**config.mk**
```make
export PLATFORM = ihp-sg13g2
export DESIGN_NAME = commit_lockstep_ctrl
export DESIGN_NICKNAME = d
export VERILOG_FILES = /design/src/rtl/commit_lockstep_ctrl.sv
export SDC_FILE = /design/constraint.sdc
export NUM_CORES = 1
export LEC_CHECK = 0
export BUFFER_PORTS_ARGS = -buffer_cell sg13g2_buf_2
export CAP_MARGIN = 20
export CORE_MARGIN = 20
export CORE_UTILIZATION = 45
export CTS_BUF_LIST = sg13g2_buf_8 sg13g2_buf_16
export DETAILED_ROUTE_END_ITERATION = 16
export GPL_TIMING_DRIVEN = 0
export PLACE_DENSITY = 0.68
export SYNTH_ARGS = -nofsm -noshare
export SYNTH_HDL_FRONTEND = slang
export SYNTH_SLANG_ARGS = --single-unit
```
**constraint.sdc**
```tcl
create_clock -name clk -period 1.62 [get_ports clk]
set_input_delay 0 -clock clk [delete_from_list [all_inputs] [get_ports clk]]
set_output_delay 0 -clock clk [all_outputs]
set_load 0.005 [all_outputs]
```
**src/rtl/commit_lockstep_ctrl.sv**
```systemverilog
// Lockstep commit scheduler for the two-copy harness: per-copy observation
// queues, in-order head comparison, clock-stall control and the drain/done sequence.

module commit_lockstep_q #(
  parameter int OBS_W = 64,
  parameter int DEPTH = 4,
  parameter int OW    = 3
) (
  input  logic             clk,
  input  logic             rst,
  input  logic             push,
  input  logic             pop,
  input  logic [OBS_W-1:0] din,
  output logic [OBS_W-1:0] head,
  output logic [OW-1:0]    occ,
  output logic [OW-1:0]    occ_nxt
);
  localparam int PW = $clog2(DEPTH);

  logic [DEPTH-1:0][OBS_W-1:0] mem;
  logic [PW-1:0]               wr_ptr, rd_ptr;

  // Pointers wrap naturally (DEPTH is a power of two); fullness comes from occ.
  assign occ_nxt = occ + OW'(push) - OW'(pop);
  assign head    = mem[rd_ptr];

  always_ff @(posedge clk or posedge rst) begin
    if (rst) begin
      wr_ptr <= '0;
      rd_ptr <= '0;
      occ    <= '0;
    end else begin
      if (push) wr_ptr <= wr_ptr + PW'(1);
      if (pop)  rd_ptr <= rd_ptr + PW'(1);
      occ <= occ_nxt;
    end
  end

  always_ff @(posedge clk) begin
    if (push) mem[wr_ptr] <= din;
  end
endmodule

module commit_lockstep_ctrl #(
  parameter int OBS_W     = 64,
  parameter int ADDR_W    = 40,
  parameter int DEPTH     = 4,
  parameter int DRAIN_MAX = 64,
  localparam int OW       = $clog2(DEPTH + 1)
) (
  input  logic              clk,
  input  logic              rst,
  input  logic              commit_1,
  input  logic              commit_2,
  input  logic [OBS_W-1:0]  obs_1,
  input  logic [OBS_W-1:0]  obs_2,
  input  logic              addr_vld,
  input  logic [ADDR_W-1:0] addr_1,
  input  logic [ADDR_W-1:0] addr_2,
  input  logic              rob_empty_1,
  input  logic              rob_empty_2,
  output logic              stall_1,
  output logic              stall_2,
  output logic [1:0]        state,
  output logic              deviation,
  output logic              invalid_program,
  output logic              finish,
  output logic              leak,
  output logic [OW-1:0]     occ_1,
  output logic [OW-1:0]     occ_2
);
  localparam int CW = $clog2(DRAIN_MAX);

  typedef enum logic [1:0] {RUN = 2'd0, DRAIN = 2'd1, DONE = 2'd2} state_t;

  state_t                  state_q, state_d;
  logic [CW-1:0]           cnt_q, cnt_d;
  logic                    dev_d, inv_d, fin_d, leak_d;
  logic [1:0]              stall_q, stall_d, push, commit;
  logic                    pop, mismatch, timing_dev, addr_dev;
  logic                    exit_a, exit_b, exit_c;
  logic [1:0][OBS_W-1:0]   obs, head;
  logic [1:0][OW-1:0]      occ, occ_nxt;
  logic [OW-1:0]           occ_diff;

  assign commit = {commit_2, commit_1};
  assign obs    = {obs_2, obs_1};
  assign push   = commit & ~stall_q;
  assign pop    = (occ[0] != '0) && (occ[1] != '0) && (state_q != DONE);

  for (genvar g = 0; g < 2; g++) begin : g_q
    commit_lockstep_q #(.OBS_W(OBS_W), .DEPTH(DEPTH), .OW(OW)) u_q (
      .clk     (clk),
      .rst     (rst),
      .push    (push[g]),
      .pop     (pop),
      .din     (obs[g]),
      .head    (head[g]),
      .occ     (occ[g]),
      .occ_nxt (occ_nxt[g])
    );
  end

  assign mismatch = pop && (head[0] != head[1]);
  assign occ_diff = (occ_nxt[0] > occ_nxt[1]) ? occ_nxt[0] - occ_nxt[1]
                                               : occ_nxt[1] - occ_nxt[0];
  // A one-entry skew is absorbed by the queues; only a wider gap counts.
  assign timing_dev = ~stall_q[0] & ~stall_q[1] & (commit_1 != commit_2) &
                      (occ_diff > OW'(1));
  assign addr_dev   = addr_vld & (addr_1 != addr_2);

  assign exit_a = rob_empty_1 & rob_empty_2 & (occ[0] == '0) & (occ[1] == '0);
  assign exit_b = ((occ[0] == '0) & rob_empty_2 & (occ[1] != '0)) |
                  ((occ[1] == '0) & rob_empty_1 & (occ[0] != '0));
  assign exit_c = (cnt_q == CW'(DRAIN_MAX - 1));

  always_comb begin
    state_d = state_q;
    cnt_d   = cnt_q;
    dev_d   = deviation;
    inv_d   = invalid_program | mismatch;
    fin_d   = finish;
    case (state_q)
      RUN: begin
        if (timing_dev | addr_dev) begin
          dev_d   = 1'b1;
          state_d = DRAIN;
          cnt_d   = '0;
        end
      end
      DRAIN: begin
        cnt_d = cnt_q + CW'(1);
        if (exit_a | exit_b | exit_c) begin
          state_d = DONE;
          fin_d   = 1'b1;
        end
        // Uneven commit counts mean the two programs did not run alike.
        if (exit_b) inv_d = 1'b1;
      end
      DONE:    fin_d   = 1'b1;
      default: state_d = RUN;
    endcase
    for (int i = 0; i < 2; i++)
      stall_d[i] = (occ_nxt[i] == OW'(DEPTH)) | (state_d == DONE);
    leak_d = fin_d & dev_d & ~inv_d;
  end

  always_ff @(posedge clk or posedge rst) begin
    if (rst) begin
      state_q         <= RUN;
      cnt_q           <= '0;
      stall_q         <= '0;
      deviation       <= 1'b0;
      invalid_program <= 1'b0;
      finish          <= 1'b0;
      leak            <= 1'b0;
    end else begin
      state_q         <= state_d;
      cnt_q           <= cnt_d;
      stall_q         <= stall_d;
      deviation       <= dev_d;
      invalid_program <= inv_d;
      finish          <= fin_d;
      leak            <= leak_d;
    end
  end

  assign state   = state_q;
  assign stall_1 = stall_q[0];
  assign stall_2 = stall_q[1];
  assign occ_1   = occ[0];
  assign occ_2   = occ[1];
endmodule

```
After elaboration in Yosys (flattened, before gate mapping)
Cells that the tools add are included.

storage, ports and cells
  register bits after elaboration = 540
  input port bits = 215
  word-level logic and storage cells = 110

operators by class
  add/subtract/negate cells = 11
  $lt $le $gt $ge = 8
  equality and inequality tests = 11
  multiplexer cells = 22
  bitwise logic cells = 25
  reductions and logical operators = 12

operators by type and width
  operator               count
  $bwmux W256            2
  $bmux W64 S2           2
  $demux W64 S2          2
  $mux W64               4
  $ne A64 B64 Y1         1
  $ne A40 B40 Y1         1
  $and A1 B1 Y1          13
  $lt A2 B3 Y1 const B   4
  $pmux W6 S2            1
  $add A2 B1 Y2 const B  4
  $or A1 B1 Y1           7
  $add A3 B1 Y3          2
  $add A6 B1 Y6 const B  1
  $eq A3 B3 Y1 const B   2
  $eq A6 B6 Y1 const B   1
  $logic_not A3 Y1       2
  $mux W6                1
  $pmux W2 S3            1
  $reduce_bool A3 Y1     2
  $sub A3 B1 Y3          2
  $sub A3 B3 Y3          2
  $logic_and A1 B1 Y1    5
  $mux W1                5
  $eq A2 B2 Y1 const B   2
  15 further kinds       20

Logic depth before layout (Yosys ltp)
  depth in word-level cells = 13
  gate-level depth with buffers = 15

Cells and area by module
From an unflattened synthesis, not the netlist that was laid out.

second synthesis, totals
  cells, all modules = 1535
  area total of the unflattened synthesis = 46697.1 µm²

modules (own cells, without submodules)
  module                instances  cells each  area an instance (µm²)
  commit_lockstep_q     2          650         21683.9
  commit_lockstep_ctrl  1          235         3329.4

Worst setup path after synthesis
Ideal clock, no wire load.

  kind = register to register
  start point = register g_q[0].u_q.rd_ptr[0]
  end point = register leak
  library setup time = 120 ps
  arrival = 1545 ps
  data required time = 1500 ps
  setup slack = -45 ps
  cell stages (with the launch flop) = 11
  clock period less this slack = 1665 ps
  cell sequence = dfrbpq_1 -> buf_1 -> buf_4 -> buf_2 -> mux4_1 -> xnor2_1 -> nand4_1 -> nor4_1 -> nand4_1 -> nand2_1 -> and4_1

on the way
  word-level cells in the longest chain between the ends = 9

ends and longest elaborated chain
  element                             RTL line  source
  start: declaration                  21        logic [PW-1:0] wr_ptr, rd_ptr;
  start signal: assignment            34        if (pop) rd_ptr <= rd_ptr + PW'(1);
  $bmux W64 S2 (*)                    25        assign head = mem[rd_ptr];
  $mux W64 (implied by the code) (*)  25
  $ne A64 B64 Y1 (*)                  104       assign mismatch = pop && (head[0] != head[1]);
  $logic_and A1 B1 Y1 (*)             104
  $or A1 B1 Y1 (*)                    121       inv_d = invalid_program | mismatch;
  $mux W1                             138       if (exit_b) inv_d = 1'b1;
  $mux W1 (*)                         123       case (state_q)
  $not A1 Y1 (*)                      145       leak_d = fin_d & dev_d & ~inv_d;
  $and A1 B1 Y1 (*)                   145
  net leak_d                          78        logic dev_d, inv_d, fin_d, leak_d;
  end signal: assignment              164       leak <= leak_d;
  end: declaration                    68        output logic leak,

Mark *: on every way through the listed nets, which the timed path passes. The rest lies on a longest branch. The select of a mux whose other input is x is not followed.
A chain may end at the register's enable or synchronous reset.

Final worst setup path
  start point = register g_q[1].u_q.rd_ptr[0]
  end point = register leak

on the way
  word-level cells in the longest chain between the ends = 9

ends and longest elaborated chain
  element                             RTL line
  start: declaration                  21
  start signal: assignment            34
  $bmux W64 S2 (*)                    25
  $mux W64 (implied by the code) (*)  25
  $ne A64 B64 Y1 (*)                  104
  $logic_and A1 B1 Y1 (*)             104
  $or A1 B1 Y1 (*)                    121
  $mux W1                             138
  $mux W1 (*)                         123
  $not A1 Y1 (*)                      145
  $and A1 B1 Y1 (*)                   145
  net leak_d                          78

Marks and branches as above.

==> run_results.csv <==
group,metric,value,unit
global_route,globalRouteTotalUtil,0.100,
placed_design,gp_routability_congestion,0.550,
setup_path,crit_buf_inv,4,
clocking,clock-root-buffer,"sg13g2_buf_16",
power,internal-power,47.8,mW
clocking,cts_inserted_buffers,85,
setup_path,critPathSlowestCell,"sg13g2_nand4_1",
logic_synthesis,syn-instance-count,1603,
power,share_clk_of_total_power,0.204,
power,power_density_relative_to_cell_area,1050,mW/mm^2
timing,timing.slew.headroom,0.839,
logic_synthesis,synth_warnings,1,
detailed_routing,drt.antenna.violating_nets,0,
detailed_routing,wl_metal4,1130,um
setup_path,endpoint,"leak",
clocking,clock-sinks,540,
global_route,first_pass_grt_wire_length,142000,um
power,switching_power,15.3,mW
setup_path,critical_path_arrival,2.44,ns
clocking,cts.reportedPaths.clkPinSlew,0.03,ns
logic_synthesis,ys_seq_elements,540,
detailed_routing,remaining_drc_errors,0,
setup_path,timing_worst_setup_path_type,"reg2reg",
placed_design,post_dp_cell_area,0.0516,mm^2
timing,period_needed,2.23,ns
global_route,grt_start_max_net_pins,17,
min_path,worstHoldPathType,"in2reg",
detailed_routing,initialDrtViolationCount,558,
timing,setup_tns,-1.66,ns
clocking,clk_path_buf_depth,3,
timing,min_period_over_period,1.38,
setup_path,worstPathCellList,"buf_8 > buf_16 > buf_8 > buf_16 > mux4_1 > xnor2_1 > nand4_1 > nor4_2 > nand4_1 > nand2_2 > and4_1",
clocking,clock_latency,0.34,ns
power,p_seq_frac,0.468,
clocking,cts_htree_levels,4,
setup_path,required_time_at_the_endpoint_of_the_critical_path,1.83,ns
power,power.share.switching,0.242,
flow_run,cap_violations,0,
setup_path,crit_start,"g_q[1].u_q.rd_ptr[0]",
timing,unrepaired_setup_endpoints_after_global_routing,"yes",
floorplanning,well_tap_count,0,
clocking,tritoncts,"built",
setup_path,end_kind,"flip-flop",
setup_path,cpLargestDelayFamily,"simple AND/OR/NAND/NOR gates",
logic_synthesis,syn_area,0.0451,mm^2
floorplanning,ports_placed_on_the_boundary,229,
timing,timing.fmax,0.449,GHz
run_status,status,"complete, but fails checks",
setup_path,worst_r2r_startpoint,"g_q[1].u_q.rd_ptr[0]",
setup_path,slowest_delay,0.30,ns
detailed_routing,wl_per_cell,36.7,um
setup_path,r2r.worst_path.cells,11,
timing,finClkSkew,0.00806,ns
logic_synthesis,ys_seq_area_frac,0.586,
floorplanning,initial_utilization,0.455,
final_layout,design.final.nets,2909,
floorplanning,floorplan.die_area,0.127,mm^2
floorplanning,die_height,357,um
logic_synthesis,synthesis.area_per_instance,28.2,um^2
setup_path,crit_fanout,8,
final_layout,final_design_area_no_fill,0.0602,mm^2
final_layout,layout-drive-gt1-share,0.182,
timing,final_worst_slack,-0.609,ns
detailed_routing,vias,15500,
detailed_routing,drt_first_pass_iters,4,
run_status,violations,"max-fanout violations, negative setup slack",
global_route,gr-total-overflow,0,
global_route,first_global_vias,17300,
detailed_routing,route.detailed.vias_per_inst,5.72,
timing,hold_viol_final,0,
setup_path,rrSetupSlack,-0.61,ns
power,vdd_drop_max,14500,uV
setup_path,critical_path.reg2reg.endpoint,"leak",
floorplanning,die_w,357,um
detailed_routing,detailed_routing_wirelength_on_metal2,49700,um
timing,setup-violations-final,9,
detailed_routing,totalWireLength,99400,um
timing,max_fanout_violation_count,1,
final_layout,nFillCells,4603,
placed_design,port-buffer-count,227,
power,power.combinational.fraction,0.328,
global_route,antenna_found_initial,0,
timing,drv_slew,0,
floorplanning,placeableCoreArea,0.0992,mm^2
setup_path,worst-path-stages,11,
power,leakage,2980,nW
floorplanning,rows,83,
final_layout,finish.utilization,0.606,
setup_path,cp-start-kind,"flip-flop",
detailed_routing,route.metal3.wl,48400,um
final_layout,insertedDiodeCount,0,
logic_synthesis,yosys.cell_types.count,35,
timing,worstMarginPinSlew,0.403,ns
final_layout,syn_to_final_growth,33.2,%
placed_design,hpwl,76900,um
## routing by layer
layer,track usage,vias to the layer above,part of all wire
Metal1,-,8176,-
Metal2,0.228,7153,0.50
Metal3,0.176,154,0.49
Metal4,0.00100,2,0.011
Metal5,0.000589,-,0.0016
## synthesized netlist by cell type, drive strengths merged
| cell | instances | share of area |
|---|---|---|
| dfrbpq | 540 | 0.59 |
| mux2 | 515 | 0.21 |
| mux4 | 128 | 0.11 |
| buf | 122 | 0.022 |
| xnor2 | 101 | 0.032 |
| nand4 | 27 | 0.0065 |
| nor2 | 17 | 0.0027 |
| nand2 | 16 | 0.0026 |
| xor2 | 16 | 0.0051 |
| nor3 | 14 | 0.0033 |
| nor4 | 14 | 0.0036 |
| nand2b | 13 | 0.0026 |
| o21ai | 13 | 0.0026 |
| inv | 12 | 0.0014 |
| a21oi | 10 | 0.0024 |
| a22oi | 8 | 0.0019 |
| and2 | 5 | 0.0010 |
| nand3 | 5 | 0.0010 |
| nor2b | 5 | 0.0011 |
| or3 | 4 | 0.0011 |
| a21o | 3 | 0.00084 |
| and4 | 3 | 0.00096 |
| nand3b | 3 | 0.00084 |
| or4 | 3 | 0.00096 |
| a221oi | 2 | 0.00064 |
| or2 | 2 | 0.00040 |
| and3 | 1 | 0.00028 |
| tiehi | 1 | 0.00016 |
## worst min-delay path by stage
| stage | start | endpoint | depth (start not counted) |
|---|---|---|---|
| 5_1_grt | commit_1 | g_q[0].u_q.wr_ptr[0] | 4 |
| 4_1_cts | commit_1 | g_q[0].u_q.wr_ptr[0] | 4 |
| 2_1_floorplan | obs_1[0] | g_q[0].u_q.mem[0] | 1 |
| 6_report | commit_1 | g_q[0].u_q.wr_ptr[0] | 4 |
| 3_5_place_dp | obs_2[40] | g_q[1].u_q.mem[232] | 2 |
| 3_3_place_gp | obs_1[38] | g_q[0].u_q.mem[230] | 2 |
## tightest hold or removal path: cells and delay by family
| family | cells | cell delay [ns] |
|---|---|---|
| xor+xnor | 1 | 0.09 |
| buf+inv | 2 | 0.24 |
| simple gates | 1 | 0.05 |
## per-stage QoR
step / setup slack, ns / total power, mW / hold WS [ns] / instances
floorplan: 0.00532 / 41.9 / 0.129 / 2114
global placement: -1.02 / 47.0 / 0.213 / 2341
detailed placement: -1.79 / 48.1 / 0.217 / 2433
CTS: -0.529 / 62.7 / 0.0417 / 2676
global route: -0.653 / 65.1 / 0.0521 / 2705
finish: -0.609 / 63.0 / 0.0822 / 2705
## logic make-up after synthesis
family	count (synthesis)	share of synthesized area
buffers and inverters	134	0.0239
multiplexers	643	0.315
AND/OR/NAND/NOR	132	0.0290
AO/OA/AOI/OAI	36	0.00839
other	1	0.000161
XOR/XNOR	117	0.0376
flip-flops	540	0.586
## cell type report
class	instances	area, um^2	share of cell area
clock buffer	97	4400	0.0731
tie	512	3720	0.0618
inverter	12	70.8	0.00118
clock inverter	1	10.9	0.000181
multi-input combinational	928	17700	0.295
buffer	110	1300	0.0216
timing repair buffer	505	6450	0.107
sequential	540	26500	0.440
## power groups by stage
stage,Combinational (mW),Clock (mW),Sequential [mW]
after global placement,17.8,0,29.2
after CTS,20.2,12.9,29.5
after global routing,21.8,13.4,29.9
after floorplan,13.2,0,28.7
final,20.7,12.9,29.5
after detailed placement,18.5,0,29.5
## cells in the final DEF (no fill, tap or decap), types with 27 or more instances in the layout
master,n
sg13g2_dfrbpq_1,530
sg13g2_mux2_1,515
sg13g2_tiehi,512
sg13g2_buf_2,258
sg13g2_dlygate4sd3_1,133
sg13g2_mux4_1,128
sg13g2_buf_1,124
sg13g2_buf_16,113
sg13g2_xnor2_1,101
sg13g2_buf_8,43
sg13g2_buf_4,41
sg13g2_nand4_1,27
## sequential cells by signal, indices dropped and copies added (netlist names)
| signal | count |
|---|---|
| g_q.u_q.rd_ptr | 4 |
| stall_q | 2 |
| invalid_program | 1 |
| g_q.u_q.wr_ptr | 4 |
| leak | 1 |
| state | 2 |
| finish | 1 |
| g_q.u_q.mem | 512 |
| g_q.u_q.occ | 6 |
| cnt_q | 6 |
| deviation | 1 |
## repair_timing
action                                  CTS  global route
setup buffers                            23            30
endpoints found under the hold margin   517             0
endpoints found under the setup margin  358           336
hold buffers                            133             0
gates resized for setup                 222            71
pin swaps                                33            32
Power figures use the tool's default switching activity.
